**src/rtl/xosera_pkg.sv**
```systemverilog
// Shared ACIA definitions: transmit FSM states and the bit-period calculation
// used by both the receive and transmit paths.
package xosera_pkg;

  typedef enum logic [2:0] {
    IDLE,
    START,
    DATA,
    STOP,
    BREAK
  } acia_tx_state_t;

  function automatic int unsigned bps_count(input int unsigned clk_hz,
                                            input int unsigned bps_rate);
    return clk_hz / bps_rate;
  endfunction

endpackage

```
**src/rtl/acia_tx_fifo.sv**
```systemverilog
// Small synchronous first-word-fall-through byte queue for the ACIA transmitter.
module acia_tx_fifo #(
  parameter int unsigned FIFO_DEPTH = 4,
  parameter int unsigned WIDTH      = 8
) (
  input  logic             clk,
  input  logic             rst_ni,
  input  logic             i_push,
  input  logic             i_pop,
  input  logic [WIDTH-1:0] i_din,
  output logic [WIDTH-1:0] o_dout,
  output logic             o_full,
  output logic             o_empty
);
  localparam int unsigned PW = $clog2(FIFO_DEPTH);

  logic [WIDTH-1:0] r_mem [FIFO_DEPTH];
  logic [PW-1:0]    r_wr;
  logic [PW-1:0]    r_rd;
  logic [PW:0]      r_count;
  logic             w_push;
  logic             w_pop;

  // A push while full is dropped even when a pop frees a slot that same cycle.
  assign w_push  = i_push && !o_full;
  assign w_pop   = i_pop && !o_empty;
  assign o_full  = (r_count == (PW+1)'(FIFO_DEPTH));
  assign o_empty = (r_count == '0);
  assign o_dout  = r_mem[r_rd];

  always_ff @(posedge clk or negedge rst_ni) begin
    if (!rst_ni) begin
      r_wr    <= '0;
      r_rd    <= '0;
      r_count <= '0;
    end else begin
      if (w_push) r_wr <= r_wr + 1'b1;
      if (w_pop)  r_rd <= r_rd + 1'b1;
      case ({w_push, w_pop})
        2'b10:   r_count <= r_count + 1'b1;
        2'b01:   r_count <= r_count - 1'b1;
        default: r_count <= r_count;
      endcase
    end
  end

  always_ff @(posedge clk) begin
    if (w_push) r_mem[r_wr] <= i_din;
  end

endmodule

```
**src/rtl/acia_tx.sv**
```systemverilog
// ACIA transmitter: queued bytes sent as 8N1/8N2 frames with CTS flow control
// and break generation.
module acia_tx
  import xosera_pkg::*;
#(
  parameter int unsigned BPS_RATE   = 115200,
  parameter int unsigned CLK_HZ     = 25125000,
  parameter int unsigned FIFO_DEPTH = 4,
  parameter int unsigned STOP_BITS  = 1
) (
  input  logic       clk,
  input  logic       rst_ni,
  input  logic [7:0] tx_dat_i,
  input  logic       tx_stb_i,
  output logic       tx_rdy_o,
  output logic       tx_busy_o,
  input  logic       tx_cts_i,
  input  logic       tx_brk_i,
  output logic       tx_serial_o
);
  localparam int unsigned BPS_COUNT = bps_count(CLK_HZ, BPS_RATE);
  localparam int unsigned CNT_W     = (BPS_COUNT > 1) ? $clog2(BPS_COUNT) : 1;
  localparam logic [CNT_W-1:0] CNT_RELOAD = CNT_W'(BPS_COUNT - 1);

  acia_tx_state_t   r_state;
  logic [CNT_W-1:0] r_cnt;
  logic [2:0]       r_bit;
  logic [7:0]       r_shift;
  logic             r_stop_left;
  logic             r_mark;
  logic             r_serial;
  logic             r_cts_meta;
  logic             r_cts_sync;

  logic             w_full;
  logic             w_empty;
  logic [7:0]       w_head;
  logic             w_tick;
  logic             w_exit;
  logic             w_pop;

  acia_tx_fifo #(
    .FIFO_DEPTH(FIFO_DEPTH),
    .WIDTH     (8)
  ) u_fifo (
    .clk    (clk),
    .rst_ni (rst_ni),
    .i_push (tx_stb_i),
    .i_pop  (w_pop),
    .i_din  (tx_dat_i),
    .o_dout (w_head),
    .o_full (w_full),
    .o_empty(w_empty)
  );

  // The end of a stop bit or break mark behaves like IDLE, so the next frame
  // can start on that same edge with no gap.
  always_comb begin
    w_tick = (r_cnt == '0);
    w_exit = 1'b0;
    case (r_state)
      IDLE:    w_exit = 1'b1;
      STOP:    w_exit = w_tick && !r_stop_left;
      BREAK:   w_exit = r_mark && w_tick;
      default: w_exit = 1'b0;
    endcase
    w_pop = w_exit && !w_empty && r_cts_sync && !tx_brk_i;
  end

  always_ff @(posedge clk or negedge rst_ni) begin
    if (!rst_ni) begin
      r_state     <= IDLE;
      r_cnt       <= '0;
      r_bit       <= '0;
      r_shift     <= '0;
      r_stop_left <= 1'b0;
      r_mark      <= 1'b0;
      r_serial    <= 1'b1;
      r_cts_meta  <= 1'b0;
      r_cts_sync  <= 1'b0;
    end else begin
      r_cts_meta <= tx_cts_i;
      r_cts_sync <= r_cts_meta;
      if (w_exit) begin
        if (tx_brk_i) begin
          r_state  <= BREAK;
          r_mark   <= 1'b0;
          r_serial <= 1'b0;
        end else if (w_pop) begin
          r_state  <= START;
          r_shift  <= w_head;
          r_cnt    <= CNT_RELOAD;
          r_serial <= 1'b0;
        end else begin
          r_state  <= IDLE;
          r_serial <= 1'b1;
        end
      end else if (r_state == BREAK && !r_mark) begin
        if (!tx_brk_i) begin
          r_mark   <= 1'b1;
          r_serial <= 1'b1;
          r_cnt    <= CNT_RELOAD;
        end
      end else if (!w_tick) begin
        r_cnt <= r_cnt - 1'b1;
      end else begin
        r_cnt <= CNT_RELOAD;
        case (r_state)
          START: begin
            r_state  <= DATA;
            r_bit    <= '0;
            r_serial <= r_shift[0];
          end
          DATA: begin
            if (r_bit == 3'd7) begin
              r_state     <= STOP;
              r_serial    <= 1'b1;
              r_stop_left <= (STOP_BITS == 2);
            end else begin
              r_bit    <= r_bit + 3'd1;
              r_shift  <= {1'b0, r_shift[7:1]};
              r_serial <= r_shift[1];
            end
          end
          STOP:    r_stop_left <= 1'b0;
          default: ;
        endcase
      end
    end
  end

  assign tx_serial_o = r_serial;
  assign tx_rdy_o    = !w_full;
  assign tx_busy_o   = !w_empty || (r_state != IDLE);

endmodule

```
**config.mk**
```make
export PLATFORM = asap7
export DESIGN_NAME = acia_tx
export DESIGN_NICKNAME = d
export VERILOG_FILES = /design/src/rtl/xosera_pkg.sv /design/src/rtl/acia_tx_fifo.sv /design/src/rtl/acia_tx.sv
export SDC_FILE = /design/constraint.sdc
export NUM_CORES = 1
export LEC_CHECK = 0
export BUFFER_PORTS_ARGS = -buffer_cell BUFx2_ASAP7_75t_R
export CELL_PAD_IN_SITES_DETAIL_PLACEMENT = 1
export CELL_PAD_IN_SITES_GLOBAL_PLACEMENT = 1
export CORE_ASPECT_RATIO = 0.8
export CORE_MARGIN = 1.2
export CORE_UTILIZATION = 45
export CORNER = BC
export DETAILED_ROUTE_END_ITERATION = 6
export MAX_ROUTING_LAYER = M5
export PLACE_DENSITY_LB_ADDON = 0.2
export SLEW_MARGIN = 30
export SYNTH_ARGS = -nofsm -noshare
export SYNTH_HDL_FRONTEND = slang
export SYNTH_SLANG_ARGS = --single-unit
```
**constraint.sdc**
```tcl
# times in ps, capacitances in fF
create_clock -name clk -period 230 [get_ports clk]
set_clock_uncertainty 15 [all_clocks]
set_input_delay 23 -clock clk [delete_from_list [all_inputs] [get_ports clk]]
set_output_delay 23 -clock clk [all_outputs]
set_load 10 [all_outputs]
```
==> Yosys cells after proc, flatten, opt, wreduce, memory -nomap -nowiden <==
Memories as Yosys holds them, arrays and structs flattened.
Index checks and enable logic that the tools add are counted.
{ "totals": {"output_inout_bits": 3, "mem_bits_rw": 32, "reg_bits": 34, "n_memories": 1, "inputBits": 13, "wordCells": 113} }
{ "op_classes": {"n_eq_ne": 19, "addsub": 6, "n_bitwise": 2, "n_reduce_logical": 34, "mux": 39} }
{ "memory_table": {"columns": ["memory", "depth", "width", "read_ports", "rd_clocked_by_memory_dff", "write_ports", "line_no", "source"], "rows": [
  ["u_fifo.r_mem", 4, 8, 1, 0, 1, "acia_tx_fifo.sv:17", "logic [WIDTH-1:0] r_mem [FIFO_DEPTH];"]
]} }
{ "ops": {"columns": ["op", "count"], "rows": [
  ["$mux W8", 13],
  ["$mux W3", 6],
  ["$pmux W3 S2", 3],
  ["$mux W1", 14],
  ["$ne A2 B2 Y1 const B", 7],
  ["$reduce_bool A2 Y1", 6],
  ["$reduce_and A5 Y1", 2],
  ["$eq A3 B3 Y1 const B", 3],
  ["$reduce_and A3 Y1", 3],
  ["$reduce_bool A3 Y1", 3],
  ["$logic_and A1 B1 Y1", 8],
  ["$logic_not A8 Y1", 1],
  ["$sub A8 B1 Y8 const B", 1],
  ["$add A3 B1 Y3 const B", 2],
  ["$eq A3 B2 Y1 const B", 2],
  ["$logic_not A3 Y1", 2],
  ["$ne A3 B3 Y1 const B", 2],
  ["$reduce_and A6 Y1", 1],
  ["$logic_not A1 Y1", 5],
  ["$add A2 B1 Y2 const B", 2],
  ["$ne A2 B1 Y1 const B", 2],
  ["$pmux W1 S2", 2],
  ["$reduce_and A4 Y1", 1],
  ["$reduce_bool A4 Y1", 1],
  ["7 further kinds", 8]
]} }

==> Depth between registers and ports, before layout <==
Gate-level depths: netlist of the first run.
{ "logic_depth": {"depth_word": 9, "mapped_depth": 8, "ltp_nobuf": 6} }

==> Cells and area by module <==
From an unflattened synthesis of the first run, not the netlist that was laid out.
{ "unflattened": {"hier_cells": 386, "hier_area_um2": 51.788} }
{ "modules_own_cells": {"columns": ["module", "cells_per_inst", "instances", "area_per_inst_um2"], "rows": [
  ["acia_tx_fifo", 213, 1, 28.329],
  ["acia_tx", 173, 1, 23.459]
]} }

==> Worst setup path after synthesis of the first run <==
No wires, ideal clock.
{ "synth_path": {"path_kind": "reg2reg", "startpoint": "reg u_fifo.r_count[0]", "endpoint": "mem u_fifo.r_mem[3][6]", "arrival_ps": 226.0, "setup_ps": 15.2, "setup_slack_ps": -26.2, "synth_period_minus_slack_ps": 256.2, "stages_incl_launch_ff": 9, "required_ps": 199.8, "n_path_buf": 2, "cell_sequence": "DFFASRHQNx1 INVx1 OR3x1 AND2x2 AND3x1 BUFx2 BUFx2 NOR2x1 AO21x1"} }
{ "synth_between": {"elab_chain_len": 5} }
{ "synth_rtl": {"columns": ["element", "line_no", "source"], "rows": [
  ["start: declaration", "acia_tx_fifo.sv:20", "logic [PW:0] r_count;"],
  ["start signal: assignment", "acia_tx_fifo.sv:40", "2'b10: r_count <= r_count + 1'b1;"],
  ["start signal: assignment", "acia_tx_fifo.sv:41", "2'b01: r_count <= r_count - 1'b1;"],
  ["start signal: assignment", "acia_tx_fifo.sv:42", "default: r_count <= r_count;"],
  ["$eq A3 B3 Y1", "acia_tx_fifo.sv:27", "assign o_full = (r_count == (PW+1)'(FIFO_DEPTH));"],
  ["$logic_not A1 Y1", null, null],
  ["via tx_rdy_o", "acia_tx.sv:15", "output logic tx_rdy_o,"],
  ["$logic_and A1 B1 Y1", "acia_tx_fifo.sv:25", "assign w_push = i_push && !o_full;"],
  ["$mux W1", "acia_tx_fifo.sv:48", "if (w_push) r_mem[r_wr] <= i_din;"],
  ["$mux W1 (implied by the code)", "acia_tx_fifo.sv:48", null],
  ["end: declaration", "acia_tx_fifo.sv:17", null]
]} }
The timed path passes the listed nets, and every way through them passes these cells.

==> Worst setup path after layout of the first run <==
{ "layout_path": {"startpoint": "reg r_cnt[3]", "endpoint": "reg r_shift[0]"} }
{ "layout_between": {"elab_chain_len": 8, "elab_cells_between_ends": 15, "classes_between": "4 x eq/ne; 2 x mux; 9 x reduce/logical"} }
{ "layout_rtl": {"columns": ["element", "line_no", "source"], "rows": [
  ["start: declaration", "acia_tx.sv:26", "logic [CNT_W-1:0] r_cnt;"],
  ["start signal: assignment", "acia_tx.sv:105", "r_cnt <= r_cnt - 1'b1;"],
  ["$logic_not A8 Y1 *", "acia_tx.sv:59", "w_tick = (r_cnt == '0);"],
  ["$logic_and A1 B1 Y1 (on tied branches)", "acia_tx.sv:64, acia_tx.sv:63", null],
  ["$pmux W1 S3", "acia_tx.sv:61", "case (r_state)"],
  ["$logic_and A1 B1 Y1 (3 in series)", "acia_tx.sv:67", "w_pop = w_exit && !w_empty && r_cts_sync && !tx_brk_i;"],
  ["$ne A2 B1 Y1 (no line)", null, null],
  ["$reduce_and A6 Y1 (no line)", null, null],
  ["end signal: assignment", "acia_tx.sv:91", "r_shift <= w_head;"],
  ["end signal: assignment", "acia_tx.sv:121", "r_shift <= {1'b0, r_shift[7:1]};"],
  ["end: declaration", "acia_tx.sv:28", "logic [7:0] r_shift;"]
]} }
Mark *: on every way between the ends. The rest lies on a longest branch, timed or not.
A chain may end at the register's enable or synchronous reset.

==> results.md, run 1 <==
* Pwr per Cell Area at 24,940 mW/mm²
* # diodes at 0
* Pleak at 0.04011 µW
* CTS Buffer Depth at 2
* Die height at 11.69 µm
* Via density at 6.426
* Initial Utilization at 0.4715
* Nets at 484
* Yosys top cell area share at 0.2577
* Most frequent cells in the layout: AO21x1 (57), BUFx2 (49), NOR2x1 (43)
* Switching power at 458.4 µW
* WP data arrival at 248 ps
* # H-tree levels at 3
* Comb power frac at 0.319
* Worst-skew pair later-pin latency at 46 ps
* Share of layout cells above drive strength 1 at 0.4118
* # DRC at 0
* Vias in the first global route at 3,223
* Routing usage on M3 at 0.1400
* CP max-delay cell: DFFASRHQNx1
* FF+latch count, synth at 65
* Outcome: completed
* Tmin final at 229.7 ps
* Slew Limit Headroom at 0.6549
* Final HPWL from detailed placement at 644 µm
* Switching share of power at 0.3038
* First-pass GRT wire length at 1517 µm
* Sink Count at 65
* Main synth FF type: DFFASRHQNx1
* Yosys warns at 1
* Worst path max stage delay at 44 ps
* Maximum VDD drop at 5.383 mV
* Worst Path Buf+Inv at 1
* CTS tree: done
* CP endpoint kind: flip-flop
* Clock power frac at 0.212
* Dominant cells by area after synthesis: DFFASRHQNx1 (26%), DFFHQNx1 (19%), AO21x1 (10%), NOR2x1 (7.9%), AND2x2 (4.1%)
* Area of the die at 163.8 µm²
* Routed Antenna Nets at 0
* CP delay by family, top: simple AND/OR/NAND/NOR gates
* M2 WL at 426 µm
* Worst-Margin Slew at 110.4 ps
* Core area at 103.0 µm²
* Largest net degree at the start of global routing at 33
* Cells after Synth at 350
* Largest area contributor in the netlist: DFFASRHQNx1
* Min-Delay Path Class: in2reg
* Max-cap violations at 0
* Mapped Area at 48.55 µm²
* Xor/xnor share of the synthesized area at 0.02673
* Setup crit start kind: flip-flop
* R2R depth at 7
* RSZ-0062 raised after global routing: yes
* Num rows at 33
* M2 Usage GRT at 0.1741
* Final Cycle Share at 0.9989
* 1st-pass router iterations at 4
* Post-synthesis simple-gate area fraction at 0.2249
* Final Hold Fails at 0
* Seq/Total Area, Yosys at 0.4498
* Most common library cell in the layout ignoring fill and taps: AO21x1
* Post-synth cell types at 34
* Gr ovfl total at 0
* Total CTS buffers at 9
* Busiest grt layer: M2
* DRT iter0 DRCs at 98
* Total GRT Usage at 0.09483
* Ys async rst share at 0.5077
* GRT M4 Usage at 0.02254
* Post-synthesis compound-gate area fraction at 0.2432
* Final Setup Violations at 0
* Drt wl/cell at 1.786 µm
* Critical Path, Cell by Cell: AND4x2 > AND5x2 > OR3x4 > BUFx6f > OA211x2 > AOI21x1 > AO21x1
* I/O Buffers at 15
* Final slew viol count at 0
* Sequential share of power at 0.469
* F_max at 4353 MHz
* GPL Wtd Cong at 0.6033
* Die width at 14.01 µm
* Pwr Total at 1509 µW
* M4 Routed Length at 51 µm
* Stages on worst setup path at 7
* Critical path class: reg2reg
* Worst-path maximum fanout at 4
* Final Routed Wirelength at 968 µm
* Hold depth at 4
* Setup TNS at 0 ps
* # IOs at 16
* DR WL M3 at 468 µm
* CP required at 248 ps
* Clk root buf: BUFx4
* Area Growth Syn to Fin at 24.63%
* Internal at 1051 µW
* Adder-cell share of the synthesized area at 0
* Clk pin slew, worst setup/hold paths at 16 ps
* Main combinational cell family by area after synthesis: compound AO/OA/AOI/OAI gates
* Via count at 3,483
* Avg Cell Area, Syn at 0.1387 µm²
-- sequential cells by signal (all words and copies together) (netlist names) --
register / flops
r_bit: 3
r_cnt: 8
r_cts_meta: 1
r_cts_sync: 1
r_mark: 1
r_shift: 8
r_state: 3
tx_serial_o: 1
u_fifo.r_count: 3
u_fifo.r_mem: 32
u_fifo.r_rd: 2
u_fifo.r_wr: 2
-- tightest hold or removal path: stages --
cell and delay, ps:
BUFx2 10, BUFx2 12, BUFx2 15, AO21x1 15
-- timing repair --
item / in CTS / in global routing
setup endpoints to repair: 1 / 15
cloned: 0 / 1
gates resized for setup: 1 / 9
hold buffers: 30 / 2
setup buffers: 0 / 18
endpoints found under the hold margin: 70 / 3
pin swaps: 2 / 23
-- cell families (layout without fill, tap and decap cells) --
logic type / after synthesis / after routing
compound gates: 116 / 117
xor+xnor: 8 / 8
buf+inv: 41 / 134
flops: 65 / 65
other cells: 1 / 33
simple gates: 119 / 119
-- cells in the mapped netlist, types with 3 or more instances --
master / instances
AO21x1: 57
NOR2x1: 44
DFFASRHQNx1: 33
DFFHQNx1: 32
AND2x2: 23
INVx1: 22
OA21x2: 19
BUFx2: 15
AOI21x1: 13
NAND2x1: 13
AND3x1: 12
OA211x2: 12
OR3x1: 9
OR2x2: 8
XNOR2x2: 7
OAI21x1: 5
OR4x1: 3
-- stage by stage --
step                      utilization  hold WS (ps)  area [µm²]  setup WS [ps]  cells
after floorplan                     -        -17.79       50.39         -16.86    382
after global placement         0.5263         9.372       54.19          2.709    475
after detailed placement       0.5263         9.429       54.19         0.1930    475
after CTS                      0.5646        0.3439       58.13        -0.1063    521
after global routing           0.5877        0.1712       60.51         -4.539    542
final                          0.5877         1.762       60.51         0.2546    542
-- layer usage --
layer | vias up | part of all wire
M7 | - | 0
M6 | 0 | 0
M5 | 0 | 0.022
M4 | 26 | 0.053
M3 | 104 | 0.48
M2 | 1955 | 0.44
M1 | 1398 | -
-- final cells by class --
type	instances	area (µm²)
Fill cell	743	42.46
Multi-Input combinational cell	244	24.48
Sequential cell	65	21.84
Timing Repair Buffer	96	8.121
Tap cell	66	1.925
Clock buffer	15	1.648
Tie cell	33	1.443
Inverter	22	0.9769
Clock inverter	1	0.07290
-- worst paths after layout --
path	to	slack, ps	from
worst min-delay path	u_fifo.r_mem[0][3]	2	tx_dat_i[3]
worst max register to register	r_shift[0]	0.3	r_cnt[3]
min in group asynchronous	tx_serial_o	12	rst_ni
worst max-delay path	r_shift[0]	0.3	r_cnt[3]
max in group asynchronous	r_mark	135	rst_ni
worst min register to register	r_cts_sync	17	r_cts_meta
-- power groups by stage --
stage	clock (µW)	combinational (µW)	sequential, µW
finish	319	482	708
global route	337	507	716
CTS	323	475	709
detailed placement	0	460	721
global placement	0	456	721
floorplan	0	419	716
No activity file was read; power rests on OpenSTA's default activity.
==> inputs of run 2 (changes only) <==
- CTS_BUF_LIST: not set -> BUFx8_ASAP7_75t_R BUFx16f_ASAP7_75t_R
==> run 2 against run 1 <==
Wire length down 6.2%. Setup slack better by 1.3 ps. Via count fell by 3.3%. Clock power up 9.1%. Die area unchanged. First-iteration DRC count decreased by 10%. Highest routed layer unchanged.
==> results.md, run 2 (synthesis results as in run 1) <==
* Initial Utilization at 0.4715 (unchanged)
* Nets at 464 (-4.1%)
* Placed cells at 475 (unchanged)
* Sink Count at 65 (unchanged)
* Die width at 14.01 µm (unchanged)
* Core area at 103.0 µm² (unchanged)
* Switching share of power at 0.3031 (-0.0006151)
* Most common library cell in the layout ignoring fill and taps: AO21x1
* Pleak at 0.03812 µW (-5.0%)
* Largest register FFs at 32 (unchanged)
* Worst-skew pair later-pin latency at 40 ps (-6 ps)
* Maximum VDD drop at 6.833 mV (+27%)
* Final Routed Wirelength at 908 µm (-6.2%)
* Worst-path maximum fanout at 4 (unchanged)
* Final Hold Fails at 0 (unchanged)
* I/O Buffers at 15 (unchanged)
* Share of layout cells above drive strength 1 at 0.3794 (-0.03238)
* DP Worst Slack at 0.1930 ps (unchanged)
* RSZ-0062 raised after global routing: yes
* Largest net degree at the start of global routing at 24 (-27%)
* # DRC at 0 (unchanged)
* Top reg by flops: u_fifo.r_mem
* Slew Limit Headroom at 0.7466 (+0.09171)
* CP endpoint kind: flip-flop
* First-pass GRT wire length at 1510 µm (-0.46%)
* Critical Path Start: r_cnt[7]
* Pwr per Cell Area at 25,940 mW/mm² (+4.0%)
* Clk root buf: BUFx8
* Gr ovfl total at 0 (unchanged)
* Via count at 3,368 (-3.3%)
* Max-cap violations at 0 (unchanged)
* Num rows at 33 (unchanged)
* Vias in the first global route at 3,224 (+0.031%)
* Switching power at 463.6 µW (+1.1%)
* Via density at 6.452 (+0.40%)
* Internal at 1066 µW (+1.4%)
* Most frequent cells in the layout: AO21x1 (57), NOR2x1 (43), BUFx2 (39)
* Setup crit start kind: flip-flop
* Outcome: completed
* Tmin final at 228.4 ps (-1.315 ps)
* Clock power frac at 0.227 (+0.015)
* Worst flop-to-flop path startpoint: r_cnt[7]
* Routed Antenna Nets at 0 (unchanged)
* Worst-Margin Slew at 81.10 ps (-29.35 ps)
* Setup WS post-layout at 1.570 ps (+1.316 ps)
* WP data arrival at 248 ps (about the same)
* Drt wl/cell at 1.739 µm (-2.6%)
* Clk pin slew, worst setup/hold paths at 11 ps (-5 ps)
* F_max at 4378 MHz (+0.58%)
* Area of the die at 163.8 µm² (unchanged)
* Largest regs: u_fifo.r_mem (32), r_cnt (8), r_shift (8)
* # fillers at 737 (-0.81%)
* # H-tree levels at 3 (unchanged)
* Area Growth Syn to Fin at 21.41%
* # IOs at 16 (unchanged)
* Die height at 11.69 µm (unchanged)
* Critical path class: reg2reg
* CTS tree: done
* Final slew viol count at 0 (unchanged)
* 1st-pass router iterations at 4 (unchanged)
* GPL Wtd Cong at 0.6033 (unchanged)
* Final Setup Violations at 0 (unchanged)
* # diodes at 0 (unchanged)
* Total GRT Usage at 0.09360 (-0.001225)
* CTS Buffer Depth at 2 (unchanged)
* Final Cycle Share at 0.9932 (-0.005720)
* CP required at 250 ps (+2 ps)
* Comb power frac at 0.308 (-0.011)
* Layout Cells excl Fill at 522 (-3.7%)
* Final HPWL from detailed placement at 644 µm (unchanged)
* Min-Delay Path Class: in2async
* Total CTS buffers at 9 (unchanged)
* Sequential share of power at 0.464 (-0.005)
* DRT iter0 DRCs at 88 (-10%)
* Reg2Reg Setup Slack at 2 ps (about the same)
run 2: cell count changes in the layout (fill, tap and decap cells not counted), sizes merged:
| cell | before | now |
|---|---|---|
| BUF | 111 | 85 |
| INV | 23 | 29 |
run 2: power groups by stage:
stage / combinational [µW] / sequential [µW] / clock, µW
6_report: 471 / 710 / 348
5_1_grt: 496 / 718 / 366
4_1_cts: 472 / 711 / 353
3_5_place_dp: 460 / 721 / 0
3_3_place_gp: 456 / 721 / 0
2_1_floorplan: 419 / 716 / 0
run 2: final cells by class:
type | instances | area, µm² | share of cell area
flip-flops and latches | 65 | 21.84 | 0.3705
clock inverters | 7 | 0.3937 | 0.006678
multi-input cells | 244 | 24.42 | 0.4143
tie cells | 33 | 1.443 | 0.02449
inverters | 22 | 0.9769 | 0.01657
clock buffers | 9 | 1.575 | 0.02671
repair buffers | 76 | 6.371 | 0.1081
well taps | 66 | 1.925 | 0.03265
run 2: worst paths after layout:
kind | cells past startpoint | to
worst min-delay path | 3 | u_fifo.r_count[1]
worst min register to register | 1 | r_cts_sync
min in group clk | 4 | r_cts_meta
max in group asynchronous | 4 | u_fifo.r_wr[0]
worst max register to register | 7 | r_shift[0]
worst max-delay path | 7 | r_shift[0]
run 2: stage by stage:
step | power, µW | utilization | hold slack (ps) | TNS (ps) | area, µm²
floorplan | 1135 | - | -17.79 | -160.9 | 50.39
global placement | 1177 | 0.5263 | 9.372 | 0 | 54.19
detailed placement | 1181 | 0.5263 | 9.429 | 0 | 54.19
CTS | 1537 | 0.5627 | 1.915 | 0 | 57.94
global route | 1580 | 0.5725 | 2.112 | -14.34 | 58.95
finish | 1529 | 0.5725 | 1.999 | 0 | 58.95
run 2: metal layers:
metal / up-vias / routed length (µm) / global-route usage
M6: 0 / 0 / -
M3: 107 / 425 / 0.1347
M4: 19 / 47 / 0.02084
M7: - / 0 / -
M5: 0 / 19 / 0.01940
M2: 1885 / 415 / 0.1770
M1: 1357 / - / -
run 2: what timing repair did:
action | 4_1_cts | 5_1_grt
gates cloned | 0 | 1
endpoints found under the hold margin | 65 | 0
hold buffers | 24 | 0
pin swaps | 1 | 6
endpoints found under the setup margin | 1 | 14
resized for setup | 1 | 5
setup buffers | 0 | 6
run 2: worst max-delay path: stages (launching register included):
cell and delay, ps:
DFFASRHQNx1 43, AND4x2 32, AND5x2 38, OA31x2 28, OA21x2 23, BUFx3 17, NOR2x1 8, AO21x1 17
